`config.mk`:
```
export PLATFORM = ihp-sg13g2
export DESIGN_NAME = sub_box_arbiter
export DESIGN_NICKNAME = d
export VERILOG_FILES = /design/src/rtl/sub_box_arbiter.sv
export SDC_FILE = /design/constraint.sdc
export NUM_CORES = 1
export LEC_CHECK = 0
export BUFFER_PORTS_ARGS = -buffer_cell sg13g2_buf_2
export CAP_MARGIN = 20
export CORE_UTILIZATION = 61
export DETAILED_ROUTE_END_ITERATION = 16
export PLACE_DENSITY_LB_ADDON = 0.1
export SETUP_SLACK_MARGIN = 0.5
export SYNTH_ARGS = -nofsm -noshare
export SYNTH_HDL_FRONTEND = slang
export SYNTH_SLANG_ARGS = --single-unit
```
`constraint.sdc`:
```
create_clock -name clk -period 1.7 [get_ports clk]
set_clock_uncertainty 0.05 [all_clocks]
set_input_delay 0.17 -clock clk [delete_from_list [all_inputs] [get_ports clk]]
set_output_delay 0.17 -clock clk [all_outputs]
set_load 0.05 [all_outputs]
```
`src/rtl/sub_box_arbiter.sv`:
```
// sub_box_arbiter
//
// Time-shares a single 32-bit SubBox between the round datapath and the key
// schedule.
// - Round datapath: a 128-bit SubBytes, done one word per cycle over four cycles.
// - Key schedule: a 32-bit SubWord, done in one cycle.
// Each cycle exactly one requester (or nobody) owns the S-box slot.
//
// Parameters:
//   KEY_PRIORITY  1: a pending key word takes the slot ahead of remaining state words
//                 0: a pending key word waits until no state block is in flight
//
// Ports:
//   clk        system clock
//   reset      synchronous, active-high reset
//   st_valid   state request valid
//   st_ready   state request can be accepted
//   st_in      128-bit state; word i = bits [127-32i : 96-32i]
//   st_out     substituted state, same word order; holds until next completion
//   st_done    one-cycle pulse, st_out valid
//   key_valid  key-word request valid
//   key_ready  key request can be accepted
//   key_in     32-bit word to substitute
//   key_out    substituted word; holds until next completion
//   key_done   one-cycle pulse, key_out valid
//   sbox_in    drives SubBox.beforeSub
//   sbox_out   from SubBox.afterSub (combinational)

module sub_box_arbiter #(
    parameter bit KEY_PRIORITY = 1'b1
) (
    input  logic         clk,
    input  logic         reset,
    input  logic         st_valid,
    output logic         st_ready,
    input  logic [127:0] st_in,
    output logic [127:0] st_out,
    output logic         st_done,
    input  logic         key_valid,
    output logic         key_ready,
    input  logic [31:0]  key_in,
    output logic [31:0]  key_out,
    output logic         key_done,
    output logic [31:0]  sbox_in,
    input  logic [31:0]  sbox_out
);

    typedef enum logic [1:0] {
        SlotIdle,
        SlotKey,
        SlotState
    } slot_e;

    slot_e slot;

    logic [127:0] st_buf_q, st_buf_d;
    logic [127:0] st_acc_q, st_acc_d;
    logic [127:0] st_out_q, st_out_d;
    logic         st_busy_q, st_busy_d;
    logic [1:0]   idx_q, idx_d;
    logic         st_done_q, st_done_d;

    logic [31:0]  key_buf_q, key_buf_d;
    logic [31:0]  key_out_q, key_out_d;
    logic         key_pend_q, key_pend_d;
    logic         key_done_q, key_done_d;

    logic [31:0]  st_word;
    logic         st_take;
    logic         key_take;

    // Readiness is masked by reset so nothing is accepted in a reset cycle.
    assign st_ready  = !st_busy_q && !reset;
    assign key_ready = !key_pend_q && !reset;
    assign st_take   = st_valid && st_ready;
    assign key_take  = key_valid && key_ready;

    assign st_out   = st_out_q;
    assign st_done  = st_done_q;
    assign key_out  = key_out_q;
    assign key_done = key_done_q;

    // Slot grant and S-box input select.
    always_comb begin
        slot = SlotIdle;
        if (key_pend_q && (KEY_PRIORITY || !st_busy_q)) begin
            slot = SlotKey;
        end else if (st_busy_q) begin
            slot = SlotState;
        end

        st_word = 32'h0;
        unique case (idx_q)
            2'd0: st_word = st_buf_q[127:96];
            2'd1: st_word = st_buf_q[95:64];
            2'd2: st_word = st_buf_q[63:32];
            2'd3: st_word = st_buf_q[31:0];
            default: st_word = 32'h0;
        endcase

        sbox_in = 32'h0;
        unique case (slot)
            SlotKey:   sbox_in = key_buf_q;
            SlotState: sbox_in = st_word;
            default:   sbox_in = 32'h0;
        endcase
    end

    // Next-state logic. An accept and a slot for the same requester can never
    // coincide (accept needs the requester idle, a slot needs it busy), so the
    // two sections below never fight over a register.
    always_comb begin
        st_buf_d   = st_buf_q;
        st_acc_d   = st_acc_q;
        st_out_d   = st_out_q;
        st_busy_d  = st_busy_q;
        idx_d      = idx_q;
        st_done_d  = 1'b0;
        key_buf_d  = key_buf_q;
        key_out_d  = key_out_q;
        key_pend_d = key_pend_q;
        key_done_d = 1'b0;

        if (st_take) begin
            st_buf_d  = st_in;
            st_busy_d = 1'b1;
            idx_d     = 2'd0;
        end

        if (key_take) begin
            key_buf_d  = key_in;
            key_pend_d = 1'b1;
        end

        unique case (slot)
            SlotKey: begin
                // A preempted state block keeps idx and st_acc, resuming later.
                key_out_d  = sbox_out;
                key_done_d = 1'b1;
                key_pend_d = 1'b0;
            end
            SlotState: begin
                unique case (idx_q)
                    2'd0: st_acc_d[127:96] = sbox_out;
                    2'd1: st_acc_d[95:64]  = sbox_out;
                    2'd2: st_acc_d[63:32]  = sbox_out;
                    2'd3: st_acc_d[31:0]   = sbox_out;
                    default: st_acc_d = st_acc_q;
                endcase
                if (idx_q == 2'd3) begin
                    // Last word bypasses st_acc so st_out only ever sees whole blocks.
                    st_out_d  = {st_acc_q[127:32], sbox_out};
                    st_done_d = 1'b1;
                    st_busy_d = 1'b0;
                    idx_d     = 2'd0;
                end else begin
                    idx_d = idx_q + 2'd1;
                end
            end
            default: begin
            end
        endcase
    end

    always_ff @(posedge clk) begin
        if (reset) begin
            st_buf_q   <= 128'h0;
            st_acc_q   <= 128'h0;
            st_out_q   <= 128'h0;
            st_busy_q  <= 1'b0;
            idx_q      <= 2'd0;
            st_done_q  <= 1'b0;
            key_buf_q  <= 32'h0;
            key_out_q  <= 32'h0;
            key_pend_q <= 1'b0;
            key_done_q <= 1'b0;
        end else begin
            st_buf_q   <= st_buf_d;
            st_acc_q   <= st_acc_d;
            st_out_q   <= st_out_d;
            st_busy_q  <= st_busy_d;
            idx_q      <= idx_d;
            st_done_q  <= st_done_d;
            key_buf_q  <= key_buf_d;
            key_out_q  <= key_out_d;
            key_pend_q <= key_pend_d;
            key_done_q <= key_done_d;
        end
    end

endmodule
```
Yosys cells after proc, flatten, opt, wreduce, memory -nomap -nowiden
Index checks and enable logic that the tools add are counted.
- bitwise operators: 1
- mux-type cells: 12
- eq/ne operators: 5
- add/sub/neg operators: 1
- reduce and logical (&&, ||, !) cells: 15
- operators by type and width (cell ; number):
    32-bit case mux with 4 select lines ; 1
    32-bit case mux with 2 select lines ; 1
    2-bit 2-to-1 mux ; 5
    2-bit AND reduction ; 4
    2-bit equality test (second input constant) ; 3
    1-bit 2-to-1 mux ; 5
    2-bit by 1-bit equality test with 1-bit output (second input constant) ; 2
    1-bit logical AND ; 4
    2-bit OR reduction ; 2
    1-bit zero test ; 3
    2-bit by 1-bit adder with 2-bit output (second input constant) ; 1
    2-bit zero test ; 1
    2-bit nonzero test ; 1
    1-bit NOT ; 1
- word-level logic and storage cells: 46
- output and inout bits: 196
- bits in registers: 422
- bits of input ports: 196

Depth between registers and ports, before layout
Gate-level depths: netlist (run 1).
- depth in word-level cells: 6
- depth in mapped cells: 8
- gate-level depth less buffers: 3

Worst setup path after synthesis (run 1)
OpenSTA, ideal clock, no wires.
- path type: register -> output
- start: reg idx_q[1]
- end: out sbox_in[11]
- path slack: 0.478 ns
- data arrival time: 1.002 ns
- path buffers: 2
- cell stages (with the launch flop): 6
- cell sequence: dfrbpq_1 -> buf_16 -> buf_2 -> mux4_1 -> a22oi_1 -> inv_1
- cells in the longest elaborated chain, start to end: 3
- elaborated cells on any way between the ends: 6
- RTL lines (item ; line ; text):
    start, declared ; 60 ; logic [1:0] idx_q, idx_d;
    start signal, assigned ; 182 ; idx_q <= idx_d;
    2-bit equality test, or another cell as far along ; 93 ; unique case (idx_q)
    32-bit case mux with 4 select lines * ; 93 ;
    32-bit case mux with 2 select lines * ; 102 ; unique case (slot)
    end, declared ; 44 ; output logic [31:0] sbox_in,
Every way passes the cells marked *; elsewhere a longest branch is shown, timed or not.

Final worst setup path (run 1)
- start: reg idx_q[1]
- end: out sbox_in[0]
The elaborated chain is that of the path after synthesis.

==> results of run 1 <==
## cell families (layout without fill, tap and decap cells)
family          count (synthesis)  after routing  share of synthesized area
buf+inv                       371           1145                     0.1021
flops                         422            422                     0.5573
mux                           192            192                     0.1111
compound gates                388            388                     0.1091
other cells                     1            422                  0.0001956
simple gates                  471            471                     0.1202
## where the power goes
group | switching, mW | internal [mW] | total, mW
logic | 1.25 | 1.21 | 2.46
clock network | 3.03 | 5.15 | 8.18
registers | 0.176 | 13.9 | 14.1
## worst max-delay path, stage by stage, from the launching register on
cell,delay [ns]
dfrbpq_2,0.21
buf_16,0.09
buf_16,0.08
buf_2,0.10
mux4_1,0.26
a22oi_1,0.14
inv_1,0.08
buf_4,0.12
## stage by stage
stage / power [mW] / utilization / setup TNS, ns
2_1_floorplan: 15.31 / - / 0
3_3_place_gp: 15.71 / 0.7234 / 0
3_5_place_dp: 15.75 / 0.7234 / 0
4_1_cts: 23.97 / 0.8386 / 0
5_1_grt: 25.09 / 0.8998 / -0.02425
6_report: 24.71 / 0.8998 / 0
## cell type report
| class | instances | area, um^2 | share of cell area |
|---|---|---|---|
| Clock buffer | 65 | 2752 | 0.05135 |
| Clock inverter | 1 | 7.258 | 0.0001354 |
| Inverter | 161 | 905.4 | 0.01689 |
| Multi-Input combinational cell | 1051 | 13840 | 0.2582 |
| Sequential cell | 422 | 20680 | 0.3858 |
| Tie cell | 422 | 3063 | 0.05714 |
| Timing Repair Buffer | 918 | 12360 | 0.2305 |
## final timing paths
| kind | startpoint | to | cells past startpoint |
|---|---|---|---|
| worst max-delay path | idx_q[1] | sbox_in[0] | 7 |
| worst min-delay path | sbox_out[27] | st_acc_q[59] | 3 |
| worst max register to register | key_pend_q | st_out[100] | 8 |
| worst min register to register | st_acc_q[37] | st_acc_q[37] | 2 |
## cell usage in the layout, fill, tap and decap left out, drive strengths merged, types with 36 or more instances in the layout
cell           n
nor4         128
nand2         36
nand2b        36
buf          823
mux2         160
a21oi        131
tiehi        422
nand3         97
inv          162
a21o         128
o21ai         97
dfrbpq       422
nor2b        165
dlygate4sd3  160
## metal layers
layer   wire length (um)  vias to the layer above  GRT usage
Metal1                 -                     8719          -
Metal2             57500                     9631     0.4110
Metal3             43680                     1414     0.2220
Metal4             13480                       24    0.01844
Metal5                93                        -          0
## timing repair
action | CTS | global route
pin swaps | 5 | 121
setup buffers | 19 | 61
setup endpoints to repair | 405 | 372
endpoints found under the hold margin | 160 | 0
hold buffers | 160 | 0
gates resized for setup | 213 | 351
## flip-flops by register name, summed over array words and instances (netlist names)
| signal | cells |
|---|---|
| key_pend_q | 1 |
| st_acc_q | 96 |
| idx_q | 2 |
| key_out | 32 |
| st_busy_q | 1 |
| key_done | 1 |
| key_buf_q | 32 |
| st_done | 1 |
| st_buf_q | 128 |
| st_out | 128 |
==> flow_summary_export.csv, run 1 <==
group,metric,value,unit
clock_tree,path_clk_slew,0.03,ns
layout,final_cells,3040,
critical_path,timing.reg2reg.setup_slack,0.36,ns
placed_design,numPlacedInstances,2734,
timing,layout_worst_path_cycle_share,0.9657,
outcome,status,"finished, final reports clean",
die,floorplan.core_area,59570,um^2
detailed_routing,routed_wire_length_per_instance,37.75,um
timing,report.final.hold_viol_count,0,
die,die_width,281.6,um
synthesis,synth_top_cells_by_area,"dfrbpq_1 56%, mux2_1 7.8%, a21o_1 4.4%, nor2b_1 4.0%, nor4_1 3.8%",
timing,post-route-min-period,1.642,ns
die,initial_cell_density_of_the_core,0.6227,
synthesis,synth_sequential_area_ratio,0.5573,
timing,grt_setup_unrepaired,"true",
detailed_routing,first_pass_detailed_route_iteration_total,4,
layout,num-fill-cells,1428,
critical_path,category_of_the_critical_setup_timing_path,"reg -> out",
layout,finalInstanceArea,53600,um^2
synthesis,postSynthRegisterBits,422,
clock_tree,clockBufferDepth,3,
critical_path,required,1.48,ns
timing,slew_viols_final,0,
clock_tree,numClockSinks,422,
placed_design,place_ws,0.2627,ns
placed_design,detailedPlacementHpwl,66130,um
timing,setup-violations-final,0,
critical_path,critPathArrivalTime,1.42,ns
clock_tree,cts_h_tree_depth,3,
die,num_tap_cells,0,
synthesis,synth_cells,1845,
layout,layout-drive-gt1-share,0.2651,
die,die_area,79300,um^2
synthesis,synthTopCellsByCount,"422 x dfrbpq_1, 163 x nor2b_1, 161 x inv_1",
timing,worst_slew_margin_rel,0.8832,
clock_tree,cts_tree,"done",
grt,initial_antenna_violation_count,0,
grt,grt_pass1_wl,143500,um
timing,hold_slack,0.03043,ns
grt,grtUsageTotal,0.1573,
min_path,min_path_type,"in -> reg",
critical_path,worst_setup_path_start_kind,"register",
power,vdd_drop_max,12.23,mV
detailed_routing,detail-route-antenna-nets,0,
grt,maximum_number_of_pins_on_one_net_before_global_route_repair,9,
placed_design,place_congestion,0.5821,
detailed_routing,routed_wirelength,114800,um
layout,area.growth.synth_to_final,44.49,%
clock_tree,clk_root_buffer_cell,"buf_8",
clock_tree,tritoncts.num_buffers,62,
die,io-pin-count,392,
timing,fanout_violations,0,
power,leakage,956.7,nW
synthesis,synth_area_leader_cell,"dfrbpq_1",
detailed_routing,dr_total_vias,19790,
synthesis,cell_area_after_synthesis,37100,um^2
synthesis,synth-main-ff-cell,"dfrbpq_1",
detailed_routing,remaining_drc_errors,0,
die,die_h,281.6,um
timing,timing.fmax,0.6091,GHz
synthesis,synth_most_common_cell,"dfrbpq_1",
timing,timing.final.ws_setup,0.05832,ns
synthesis,synth_top_cell_area_share,0.5573,
grt,via_count_of_the_first_global_routing_pass,18170,
placed_design,placement.cell_area,43090,um^2
grt,grt-ovfl-total,0,
die,row_count,64,
synthesis,synth_cell_type_count,29,
critical_path,worstPathMaxFanout,8,
detailed_routing,first_iter_violations,1741,
job,timing.max_cap.violations,0,
critical_path,worst_setup_path_end_kind,"output pin",
detailed_routing,route.detailed.vias_per_inst,6.509,
layout,n_antenna_cell,0,
layout,design.final.nets,3234,
power,pwr_density_cell,461.0,nW/um^2
synthesis,synth-warning-count,1,
synthesis,syn_area_per_cell,20.11,um^2
placed_design,port_buffers,391,
clock_tree,clk_latency,0.35,ns
timing,tightest_slew,0.2929,ns
Note: power is estimated with default switching activity, not from simulation.
==> inputs of run 2 (changes only) <==
Settings changed: CORE_UTILIZATION 61 to 30, GPL_ROUTABILITY_DRIVEN set to 1.
Clock period 1.7 ns to 1.9 ns, I/O delays scaled along.
==> flow_summary_export.csv, run 2 (same netlist as run 1, synthesis figures left out) <==
group,metric,value,unit
power,vdd_drop_max,6.713,mV
detailed_routing,first_iter_violations,694,
detailed_routing,detail-route-antenna-nets,0,
grt,initial_antenna_violation_count,1,
grt,groute.layer.metal2.usage,0.1927,
layout,num-fill-cells,7504,
layout,n_antenna_cell,0,
min_path,min_path_type,"in -> reg",
layout,finalInstanceArea,49640,um^2
grt,grt_pass1_wl,137800,um
die,floorplan.core_area,122200,um^2
layout,mostFrequentLayoutCells,"422 x tiehi, 421 x buf_2, 418 x dfrbpq_1, 203 x buf_1, 162 x nor2b_1",
timing,tightest_slew,0.2979,ns
layout,regArea,20680,um^2
power,intPower,18.26,mW
timing,fanout_violations,0,
clock_tree,tritoncts.num_buffers,62,
clock_tree,clockBufferDepth,3,
critical_path,worst_setup_path_end_kind,"output pin",
die,num_tap_cells,0,
die,io-pin-count,392,
timing,grt_setup_unrepaired,"true",
detailed_routing,remaining_drc_errors,0,
min_path,timing.hold.worst.start,"st_in[79]",
power,switchingPower,3.748,mW
grt,maximum_number_of_pins_on_one_net_before_global_route_repair,9,
placed_design,port_buffers,391,
detailed_routing,route.detailed.vias_per_inst,5.401,
power,p_total,22.01,mW
die,die_width,386.7,um
critical_path,critical_path.n_buffers_inverters,5,
grt,metal4_usage,0.0001956,
placed_design,place_congestion,0.5645,
timing,report.final.hold_viol_count,0,
critical_path,crit_slowest_cell,"mux4_1",
timing,setup-violations-final,0,
clock_tree,numClockSinks,422,
job,timing.max_cap.violations,0,
clock_tree,cts_h_tree_depth,3,
placed_design,place_ws,0.2915,ns
critical_path,critical_path.startpoint,"idx_q[1]",
clock_tree,clk_root_buffer_cell,"buf_16",
timing,timing.final.ws_setup,0.4059,ns
layout,final_common_cell,"tiehi",
die,initial_cell_density_of_the_core,0.3036,
timing,timing.fmax,0.6693,GHz
critical_path,critPathArrivalTime,1.25,ns
critical_path,path_cells,"buf_8, buf_16, buf_2, mux4_1, a22oi_1, inv_2, buf_8",
timing,slew_viols_final,0,
clock_tree,clk_latency,0.29,ns
timing,layout_worst_path_cycle_share,0.7864,
critical_path,regToRegStartpoint,"idx_q[0]",
detailed_routing,routed_wirelength,96410,um
die,die_area,149500,um^2
detailed_routing,first_pass_detailed_route_iteration_total,4,
power,p_comb_frac,0.080,
grt,via_count_of_the_first_global_routing_pass,17410,
power,share_clk_of_total_power,0.349,
critical_path,library_cell_appearing_most_often_on_the_critical_path,"buf_8",
critical_path,timing.critical_path.max_delay_family,"buffers and inverters",
layout,design.final.nets,3150,
grt,globalRoute.busiestLayer,"Metal2",
power,p_sw_frac,0.1703,
placed_design,detailedPlacementHpwl,75970,um
timing,worst_slew_margin_rel,0.8812,
critical_path,required,1.66,ns
grt,global_routing_usage_on_metal3,0.1376,
detailed_routing,routed_wire_length_per_instance,32.61,um
critical_path,worst_path_largest_cell_delay,0.22,ns
critical_path,worstPathMaxFanout,6,
power,pwr_density_cell,443.4,nW/um^2
detailed_routing,dr_total_vias,15970,
timing,timing.setup.tns,0,ns
placed_design,placement.cell_area,43080,um^2
clock_tree,path_clk_slew,0.03,ns
die,row_count,92,
die,die_h,386.7,um
layout,area.growth.synth_to_final,33.82,%
power,pwr-share-seq,0.570,
grt,grt-ovfl-total,0,
critical_path,worst_setup_path_start_kind,"register",
layout,multi_input_gate_area,13100,um^2
critical_path,category_of_the_critical_setup_timing_path,"reg -> out",
clock_tree,cts_tree,"done",
outcome,status,"finished, final reports clean",
grt,grtUsageTotal,0.08149,
timing,post-route-min-period,1.494,ns
power,leakage,4843,nW
layout,layout-drive-gt1-share,0.2114,
[run 2: cell count changes in the layout (fill, tap and decap cells not counted), moves of 25 or more]
cell           before  now
nor4_1             21   87
buf_1             162  203
nor4_2            107   41
buf_8              83   28
buf_16            106   69
dlygate4sd3_1     160  135
[run 2: power groups by stage]
stage / Combinational, mW / Clock (mW) / Sequential [mW]
floorplan: 1.04 / 0 / 12.6
global placement: 1.50 / 0 / 12.7
detailed placement: 1.50 / 0 / 12.7
CTS: 1.74 / 7.82 / 12.6
global route: 1.92 / 8.14 / 12.6
finish: 1.77 / 7.69 / 12.6
[run 2: area by class of cell]
cell class,count,share of cell area
timing repair buffer,834,0.1805
clock buffer,65,0.05939
tie,422,0.06169
multi-input combinational,1051,0.2638
clock inverter,1,0.0001462
sequential,422,0.4166
inverter,161,0.01784
[run 2: path summary, 6_finish.rpt]
path                            slack (ns)  depth (start not counted)      endpoint
worst max-delay path                  0.41                          7   sbox_in[28]
worst min-delay path                  0.05                          2  st_buf_q[79]
worst max register to register        0.58                          8    st_out[92]
worst min register to register        0.25                          2  st_acc_q[69]
[run 2: per-layer routing]
layer   vias to the layer above  wire length, um
Metal4                        0              761
Metal2                     7329            50750
Metal1                     8528                -
Metal5                        -                0
Metal3                      108            44890
[run 2: through the flow]
step	instances	utilization	hold WS, ns
after floorplan	2266	-	0.2329
after global placement	2727	0.3525	0.2430
after detailed placement	2729	0.3526	0.2477
after CTS	2950	0.4011	0.0002449
after global routing	2956	0.4063	0.003523
final	2956	0.4063	0.05245
[run 2: what timing repair did]
item / 4_1_cts / 5_1_grt
endpoints found under the setup margin: 283 / 218
hold buffers: 135 / 0
gates resized for setup: 94 / 81
pin swaps: 6 / 9
endpoints found under the hold margin: 135 / 0
setup buffers: 20 / 6
==> inputs of run 3 (changes only) <==
Clock period 1.9 ns to 1.4 ns, I/O delays scaled along.
==> flow_summary_export.csv, run 3 (same netlist as run 1, synthesis figures left out) <==
group,metric,value,unit
grt,grt-ovfl-total,0,
clock_tree,cts_h_tree_depth,3,
min_path,min_path_cells,3,
layout,multi_input_gate_area,13260,um^2
clock_tree,clk_latency,0.30,ns
layout,regArea,20680,um^2
timing,layout_worst_path_cycle_share,1.019,
layout,layout-drive-gt1-share,0.2520,
power,p_total,30.33,mW
critical_path,worst-r2r-cell-count,8,
timing,fanout_violations,0,
critical_path,worstPathMaxFanout,8,
power,leakage,4741,nW
grt,grt_pass1_wl,141100,um
clock_tree,cts_tree,"done",
critical_path,category_of_the_critical_setup_timing_path,"reg -> out",
layout,area.growth.synth_to_final,41.64,%
grt,initial_antenna_violation_count,0,
layout,design.final.nets,3238,
detailed_routing,routed_wirelength,98480,um
clock_tree,tritoncts.num_buffers,62,
grt,maximum_number_of_pins_on_one_net_before_global_route_repair,9,
detailed_routing,detail-route-antenna-nets,0,
placed_design,numPlacedInstances,2788,
die,initial_cell_density_of_the_core,0.3036,
clock_tree,clk_root_buffer_cell,"buf_16",
die,die_h,386.7,um
clock_tree,path_clk_slew,0.03,ns
critical_path,worst_setup_path_end_kind,"output pin",
placed_design,port_buffers,391,
placed_design,detailedPlacementHpwl,76240,um
critical_path,critPathArrivalTime,1.24,ns
timing,slew_viols_final,0,
timing,post-route-min-period,1.427,ns
timing,tightest_slew,0.2359,ns
detailed_routing,remaining_drc_errors,0,
timing,setup-violations-final,5,
grt,grtUsageTotal,0.08363,
die,io-pin-count,392,
detailed_routing,first_pass_detailed_route_iteration_total,5,
outcome,status,"finished with violations",
outcome,failed_checks,"setup timing",
job,timing.max_cap.violations,0,
critical_path,worst_setup_path_start_kind,"register",
die,row_count,92,
placed_design,place_ws,0.05223,ns
clock_tree,clockBufferDepth,3,
critical_path,path_cells,"buf_16, buf_1, mux4_1, a22oi_1, inv_2, buf_8",
layout,final_common_cell,"buf_2",
critical_path,worst_path_largest_cell_delay,0.27,ns
clock_tree,numClockSinks,422,
layout,num-fill-cells,7272,
layout,final_cells,3044,
timing,grt_setup_unrepaired,"true",
die,die_area,149500,um^2
power,vdd_drop_max,12.63,mV
timing,report.final.hold_viol_count,0,
grt,via_count_of_the_first_global_routing_pass,17740,
timing,timing.final.ws_setup,-0.02695,ns
critical_path,required,1.21,ns
detailed_routing,route.detailed.vias_per_inst,5.360,
min_path,min_path_type,"in -> reg",
layout,mostFrequentLayoutCells,"444 x buf_2, 422 x tiehi, 418 x dfrbpq_1, 167 x dlygate4sd3_1, 162 x nor2b_1",
detailed_routing,dr_total_vias,16320,
placed_design,place_congestion,0.5540,
layout,n_antenna_cell,0,
die,die_width,386.7,um
timing,worst_slew_margin_rel,0.9059,
timing,timing.fmax,0.7008,GHz
detailed_routing,first_iter_violations,696,
die,num_tap_cells,0,
power,pwr_density_cell,577.3,nW/um^2
critical_path,crit_slowest_cell,"mux4_1",
detailed_routing,routed_wire_length_per_instance,32.35,um
die,floorplan.core_area,122200,um^2
run 3: cell types whose count changed in the layout (fill, tap and decap cells not counted), sizes merged:
cell | previous run | this run
dlygate4sd3 | 135 | 167
buf | 764 | 820
run 3: through the flow:
step,utilization,setup TNS [ns],hold slack (ns),cell area [um^2]
finish,0.4300,-0.06334,0.04323,52540
global route,0.4300,-3.410,0.004829,52540
CTS,0.4201,-2.160,0.0005923,51330
detailed placement,0.3622,0,0.2387,44260
global placement,0.3622,0,0.2386,44260
floorplan,-,0,0.2205,40790
run 3: timing repair:
action | 4_1_cts | 5_1_grt
setup buffers | 11 | 12
setup endpoints to repair | 521 | 592
pin swaps | 11 | 44
hold endpoints to repair | 170 | 0
gates resized for setup | 177 | 124
hold buffers | 167 | 0
run 3: final cells by class:
class	count	share of cell area
Timing Repair Buffer	922	0.2217
Tie cell	422	0.05829
Sequential cell	422	0.3936
Multi-Input combinational cell	1051	0.2523
Clock buffer	65	0.05611
Inverter	161	0.01789
Clock inverter	1	0.0001381
run 3: worst max-delay path, delay by kind of cell (launching register included):
kind            cells  cell delay [ns]
mux                 1             0.27
buf+inv             4             0.32
flops               1             0.20
compound gates      1             0.13
run 3: report_power, final:
group	total (mW)	switching, mW	internal [mW]
sequential	17.0	0.148	16.9
combinational	2.77	1.32	1.45
clock	10.5	3.78	6.75
run 3: layer usage:
metal | routed length [um] | vias to the layer above | share of wire | track usage
Metal2 | 52820 | 7445 | 0.54 | 0.1983
Metal4 | 1107 | 0 | 0.011 | 0.001481
Metal3 | 44550 | 145 | 0.45 | 0.1397
Metal1 | - | 8727 | - | -
Metal5 | 0 | - | 0 | 0
run 3: worst paths after layout:
kind                                   start            to  slack, ns
worst max register to register      idx_q[1]   st_out[107]       0.09
worst min register to register  st_acc_q[41]  st_acc_q[41]       0.25
worst max-delay path                idx_q[1]   sbox_in[30]      -0.03
worst min-delay path             sbox_out[0]  st_acc_q[32]       0.04
